## src/rtl/seq_pattern_tx.sv

```systemverilog
// rtl/seq_pattern_tx.sv - serial pattern transmitter with repeat count, inter-frame gap and abort
module seq_pattern_tx #(
    parameter int               PAT_W    = 4,
    parameter logic [PAT_W-1:0] PATTERN  = 4'b0111,
    parameter logic             IDLE_BIT = 1'b1,
    parameter int               CNT_W    = 8,
    parameter int               GAP_W    = 4
) (
    input  logic             clk,
    input  logic             rst,
    input  logic             start,
    input  logic             abort,
    input  logic [CNT_W-1:0] reps,
    input  logic [GAP_W-1:0] gap,
    output logic             x,
    output logic             x_valid,
    output logic             busy,
    output logic             done,
    output logic [CNT_W-1:0] sent
);

    localparam int             IW      = (PAT_W > 1) ? $clog2(PAT_W) : 1;
    localparam logic [IW-1:0]  IDX_TOP = IW'(PAT_W - 1);

    typedef enum logic [1:0] {
        S_IDLE,
        S_SEND,
        S_GAP,
        S_DONE
    } state_t;

    state_t             state, state_n;
    logic [IW-1:0]      idx, idx_n;
    logic [GAP_W-1:0]   gcnt, gcnt_n;
    logic [GAP_W-1:0]   gap_q, gap_q_n;
    logic [CNT_W-1:0]   reps_q, reps_q_n;
    logic [CNT_W-1:0]   sent_n, sent_inc;

    assign sent_inc = sent + CNT_W'(1);

    always_comb begin
        state_n  = state;
        idx_n    = idx;
        gcnt_n   = gcnt;
        gap_q_n  = gap_q;
        reps_q_n = reps_q;
        sent_n   = sent;
        case (state)
            S_IDLE: begin
                if (start && !abort) begin
                    sent_n = '0;
                    if (reps != '0) begin
                        reps_q_n = reps;
                        gap_q_n  = gap;
                        idx_n    = IDX_TOP;
                        state_n  = S_SEND;
                    end else begin
                        state_n  = S_DONE;
                    end
                end
            end
            S_SEND: begin
                if (abort) begin
                    state_n = S_DONE;
                end else if (idx == '0) begin
                    sent_n = sent_inc;
                    if (sent_inc == reps_q) begin
                        state_n = S_DONE;
                    end else if (gap_q == '0) begin
                        idx_n = IDX_TOP;
                    end else begin
                        gcnt_n  = gap_q;
                        state_n = S_GAP;
                    end
                end else begin
                    idx_n = idx - IW'(1);
                end
            end
            S_GAP: begin
                // counter enters at gap, so leaving on 1 gives exactly gap idle cycles
                if (abort) begin
                    state_n = S_DONE;
                end else if (gcnt == GAP_W'(1)) begin
                    gcnt_n  = '0;
                    idx_n   = IDX_TOP;
                    state_n = S_SEND;
                end else begin
                    gcnt_n = gcnt - GAP_W'(1);
                end
            end
            default: begin
                state_n = S_IDLE;
            end
        endcase
    end

    // outputs are registered from the next-state values so they line up with the state
    always_ff @(posedge clk or negedge rst) begin
        if (!rst) begin
            state   <= S_IDLE;
            idx     <= IDX_TOP;
            gcnt    <= '0;
            gap_q   <= '0;
            reps_q  <= '0;
            sent    <= '0;
            x       <= IDLE_BIT;
            x_valid <= 1'b0;
            busy    <= 1'b0;
            done    <= 1'b0;
        end else begin
            state   <= state_n;
            idx     <= idx_n;
            gcnt    <= gcnt_n;
            gap_q   <= gap_q_n;
            reps_q  <= reps_q_n;
            sent    <= sent_n;
            x       <= (state_n == S_SEND) ? PATTERN[idx_n] : IDLE_BIT;
            x_valid <= (state_n == S_SEND);
            busy    <= (state_n == S_SEND) || (state_n == S_GAP);
            done    <= (state_n == S_DONE);
        end
    end

endmodule
```

## config.mk

```make
export PLATFORM = asap7
export DESIGN_NAME = seq_pattern_tx
export DESIGN_NICKNAME = d
export VERILOG_FILES = /design/src/rtl/seq_pattern_tx.sv
export SDC_FILE = /design/constraint.sdc
export NUM_CORES = 1
export LEC_CHECK = 0
export ABC_AREA = 1
export ABC_CLOCK_PERIOD_IN_PS = 610
export BUFFER_PORTS_ARGS = -buffer_cell BUFx4_ASAP7_75t_R
export CAP_MARGIN = 15
export CORE_MARGIN = 1
export CORE_UTILIZATION = 55
export CORNER = WC
export DETAILED_ROUTE_END_ITERATION = 8
export PLACE_DENSITY = 0.81
export SYNTH_ARGS = -nofsm -noshare
export SYNTH_HDL_FRONTEND = slang
export SYNTH_SLANG_ARGS = --single-unit
```

## constraint.sdc

```tcl
# times in ps, capacitances in fF
create_clock -name clk -period 610 [get_ports clk]
set_input_delay 122 -clock clk [delete_from_list [all_inputs] [get_ports clk]]
set_output_delay 122 -clock clk [all_outputs]
set_load 0.5 [all_outputs]
```

* Word-level counts from Yosys, hierarchy flattened
Cells that the tools add are included.
** Word-level totals
- Output and inout bits :: 12
- Input port bits :: 16
- Logic and storage cells :: 71
- Bits in registers :: 32
** Operators by class
- Reductions and logical operators :: 12
- Equal/unequal tests :: 13
- Order comparisons :: 1
- $add $sub $neg :: 3
- Mux-type cells :: 32
** Operators by type and width (count)
- 2-bit two-way mux :: 16
- 4-bit two-way mux :: 6
- 8-bit two-way mux :: 3
- 8-bit case mux with 2 select lines :: 1
- 2-bit != test (second input constant) :: 6
- 2-bit case mux with 3 select lines :: 2
- 8-bit by 1-bit adder with 8-bit output (second input constant) :: 1
- 8-bit == test :: 1
- 4-bit case mux with 2 select lines :: 1
- 8-bit nonzero test :: 1
- 2-bit == test (second input constant) :: 3
- 6-bit AND reduction :: 1
- 2-bit by 1-bit == test with 1-bit output (second input constant) :: 2
- 4-bit by 1-bit == test with 1-bit output (second input constant) :: 1
- 2-bit logical NOT :: 2
- 4-bit logical NOT :: 1
- 4-bit AND reduction :: 1
- 2-bit nonzero test :: 2
- 4-bit by 1-bit subtractor with 4-bit output (second input constant) :: 1
- 2-bit by 3-bit < comparator with 1-bit output (second input constant) :: 1
- 3-bit AND reduction :: 1
- 1-bit binary-select mux with 2-bit select :: 1
- 1-bit two-way mux :: 2
- 2-bit by 1-bit subtractor with 2-bit output (second input constant) :: 1
- 3 further kinds :: 3

* Logic depth before layout (Yosys ltp)
- Depth in word-level cells :: 9
- Depth in mapped cells :: 12
- Gate-level depth less buffers :: 12

* Least setup slack after synthesis
Ideal clock, no wire load.
- Path kind :: register to register
- From :: register sent[0]
- To :: register x
- Data arrival time :: 487.4 ps
- Period minus slack after synthesis :: 523.1 ps
- Buffers on the path :: 0
- Library setup time :: 35.6 ps
- Slack :: 86.9 ps
- Data required time :: 574.4 ps
- Stages on the path, launching flop included :: 13
- Cell sequence :: DFFASRHQNx1 NOR2x2 NAND2x2 INVx3 NAND2x2 XOR2x1 AND2x2 OAI21x1 OAI21x1 AOI21x1 OAI21x1 NOR2x2 NAND2x2
** On the way
- Elaborated cells between the ends (all ways) :: 14
- Those cells by class :: 1 x add/sub; 2 x eq/ne; 11 x mux
** RTL lines
- from (decl) :: line 19 : output logic [CNT_W-1:0] sent
- from (signal assigned) :: line 116 : sent <= sent_n;
- 8-bit by 1-bit adder with 8-bit output :: line 39 : assign sent_inc = sent + CNT_W'(1);
- 8-bit == test :: line 67 : if (sent_inc == reps_q) begin
- 2-bit two-way mux :: line 67
- 2-bit two-way mux :: line 65 : end else if (idx == '0) begin
- 2-bit two-way mux :: line 63 : if (abort) begin
- 2-bit case mux with 3 select lines :: line 48 : case (state)
- via state_n[1] :: line 32 : state_t state, state_n;
- 2-bit by 1-bit == test with 1-bit output :: line 117 : x <= (state_n == S_SEND) ? PATTERN[idx_n] : IDLE_BIT;
- 1-bit two-way mux :: line 117
- to (signal assigned) :: line 117
- to (decl) :: line 15 : output logic x,
The timed path passes the listed nets, and every way through them passes these cells. The select of a mux whose other input is x is not followed.
A chain may end at the register's enable or synchronous reset.

* Worst setup path after layout
- From :: register sent[1]
- To :: register x
The elaborated chain is that of the path after synthesis.

==> impl_metrics.csv <==
group,metric,value,unit
status,outcome,"completed",
critical_path,rr_worst_depth,12,
clocking,clock_path_buffers,2,
grt,grt_usage,7.46,%
clocking,cts.sinks,32,
place,place_inst,320,
critical_path,cp-start-kind,"flop",
critical_path,required,659,ps
critical_path,endpoint_kind,"flop",
floorplan,initial_core_util,57.1,%
floorplan,die_x,9.26,um
synth,synth_top_cell_by_area,"DFFASRHQNx1",
grt,grt_pass1_vias,1816,
synth,synth_async_sr_flop_share,100,%
cells_and_area,final_cells,327,
clocking,htreeDepth,2,
critical_path,critical_path_buf_inv_count,1,
clocking,postCtsResizedCells,0,
clocking,numCtsBuffers,5,
floorplan,die-area,85.8,um2
clocking,ctsHoldBuffers,0,
floorplan,core,50.8,um2
critical_path,cp.arrival,590,ps
critical_path,critPathLaunch,"sent[1]$_DFFE_PN0P_",
worst_hold_path,worst_hold_path_type,"primary input to asynchronous set/reset pin",
sta,layout_min_cycle_time,541,ps
drt,drc,0,
drt,first_pass_iters,3,
cells_and_area,fill_cells,307,
pwr,p_int,0.000155,W
critical_path,slowest_delay,118,ps
sta,rsz0062_at_grt,"false",
synth,synth.cells.most_frequent,"DFFASRHQNx1, INVx1, NOR2x1",
drt,wl,495,um
sta,setup_viol,0,
drt,via_per_inst,6.09,
floorplan,std_cell_rows,26,
critical_path,cp_max_fo,7,
synth,synth.area.top_cells,"DFFASRHQNx1, NOR2x1, AO21x1, NAND2x1, INVx1",
cells_and_area,multi_input_area,14.5,um2
critical_path,crit_family,"simple AND/OR/NAND/NOR gates",
sta,maxSlewHeadroom,62.6,%
pwr,total_power,0.000252,W
pwr,pwr-share-clk,12.1,%
pwr,p_sw_share,38.5,%
cells_and_area,finalInstanceArea,35.1,um2
drt,vias,1991,
synth,synth_area,29.0,um2
cells_and_area,area_delta_synth_final,21.1,%
floorplan,num_io_pins,28,
drt,wl_per_cell,1.51,um
pwr,seq_power_share,35.3,%
pwr,peakVddDrop,1750,uV
cells_and_area,drive_gt1_share,30.2,%
drt,detail-route-antenna-nets,0,
cells_and_area,fin_nets,291,
sta,fin_tns_setup,0,ps
critical_path,crit_type,"flop to flop",
critical_path,cp.depth,12,
place,globalplace.congestion,0.525,
critical_path,cp_cell_sequence,"NOR2x2 -> NAND2x2 -> INVx3 -> NAND2x2 -> XOR2x1 -> AND2x2 -> OAI21x1 -> OAI21x1 -> AOI21x1 -> OAI21x1 -> NOR2x2 -> NAND2x2",
pwr,powerDensity,7160,mW/mm2
sta,final_hold_viol_count,0,
place,dp_hpwl,384,um
synth,yosysWarnings,1,
synth,syn_avg_cell_area,0.136,um2
synth,ys_seq_elements,32,
synth,netlist_instances,213,
pwr,power.switching,0.0000968,W
clocking,worstSkewPairLatency,74,ps
clocking,tritoncts,"done",
synth,synth_top_cell_area_share,41.8,%
cells_and_area,diodes,0,
synth,yosysSeqAreaShare,41.8,%
sta,worst_pin_slew,120,ps
sta,finalCritPeriodShare,88.7,%
drt,drtIter0Drc,25,
run,cap_viol_max_count,0,
cells_and_area,regArea,12.1,um2
clocking,cts.clk_slew.worst_paths,45,ps
grt,grt_pass1_wl,828,um
place,io_buffers,27,
synth,synth_cell_type_count,30,
synth,synth_flop_cell,"DFFASRHQNx1",
pwr,p_leak,348,nW
sta,slew_viol_final,0,
floorplan,dieHeight,9.26,um
place,placed_cell_area,34.4,um2
clocking,cts_setup_buffers,0,
sta,skew,7.05,ps
pwr,combPwrFrac,52.7,%
critical_path,timing.rr.start,"sent[1]$_DFFE_PN0P_",
critical_path,crit_path_top_delay_cell,"DFFASRHQNx1",
cells_and_area,fin_util,69.1,%
sta,fmax,1850,MHz
clocking,root_buffer,"BUFx2",
grt,gr-total-overflow,0,
grt,grt_max_degree,33,
logic make-up after synthesis:
| family | count (synthesis) | synth area share (%) |
|---|---|---|
| compound gates | 57 | 21.3 |
| xor+xnor | 12 | 6.68 |
| buf+inv | 45 | 7.99 |
| flops | 32 | 41.8 |
| other cells | 1 | 0.151 |
| simple gates | 66 | 22.1 |
worst reg2reg max path: cells and delay by family, from the launching register on:
family	cells	stage delay, ps
buffers and inverters	1	19
XOR/XNOR	1	45
AO/OA/AOI/OAI	4	118
flip-flops	1	118
AND/OR/NAND/NOR	6	216
final cells by class:
cell class,count,area share [%]
Sequential cell,32,34.5
Clock buffer,7,2.03
Multi-Input combinational cell,135,41.3
Tap cell,52,4.32
Inverter,39,5.31
Timing Repair Buffer,30,8.47
Tie cell,32,3.99
stage by stage:
step | hold WS (ps) | setup slack (ps)
floorplan | 79.2 | 86.9
global placement | 109 | 86.5
detailed placement | 110 | 74.2
CTS | 60.7 | 71.1
global route | 57.0 | 46.5
finish | 61.3 | 68.9
per-layer routing:
layer	vias up	wire (um)	GRT usage [%]	part of all wire [%]
M5	0	13	2.02	2.6
M2	1102	190	17.3	38
M6	0	0	0	0
M1	773	-	-	-
M3	99	243	14.3	49
M7	-	0	0	0
M4	17	48	2.97	9.7
state kept, by name (all words and copies together) (netlist names):
register	cells
x_valid	1
reps_q	8
busy	1
x	1
state	2
sent	8
gap_q	4
idx	2
done	1
gcnt	4
cells in the final DEF, fill, tap and decap left out, types with 8 or more instances in the layout:
master       count
NOR2x1          20
AO21x1          18
OAI21x1         10
DFFASRHQNx1     32
INVx1           32
BUFx2            8
NAND2x1         18
OA21x2          12
TIEHIx1         32
XOR2x2           8
BUFx4           27
AND3x1           9
power groups by stage:
stage / Sequential [W] / Clock (W) / Combinational (W)
after floorplan: 0.0000886 / 0 / 0.000112
after global placement: 0.0000896 / 0 / 0.000131
after detailed placement: 0.0000900 / 0 / 0.000132
after CTS: 0.0000887 / 0.0000306 / 0.000133
after global routing: 0.0000900 / 0.0000322 / 0.000140
final: 0.0000888 / 0.0000303 / 0.000132
worst paths after layout:
path / to / slack (ps)
worst max-delay path: x$_DFF_PN1_ / 69
worst min-delay path: gcnt[3]$_DFFE_PN0P_ / 61
worst max register to register: x$_DFF_PN1_ / 69
worst min register to register: gap_q[2]$_DFFE_PN0P_ / 109
max in group asynchronous: idx[1]$_DFF_PN1_ / 480
min in group clk: gap_q[0]$_DFFE_PN0P_ / 86
No activity file was read; power rests on OpenSTA's default activity.
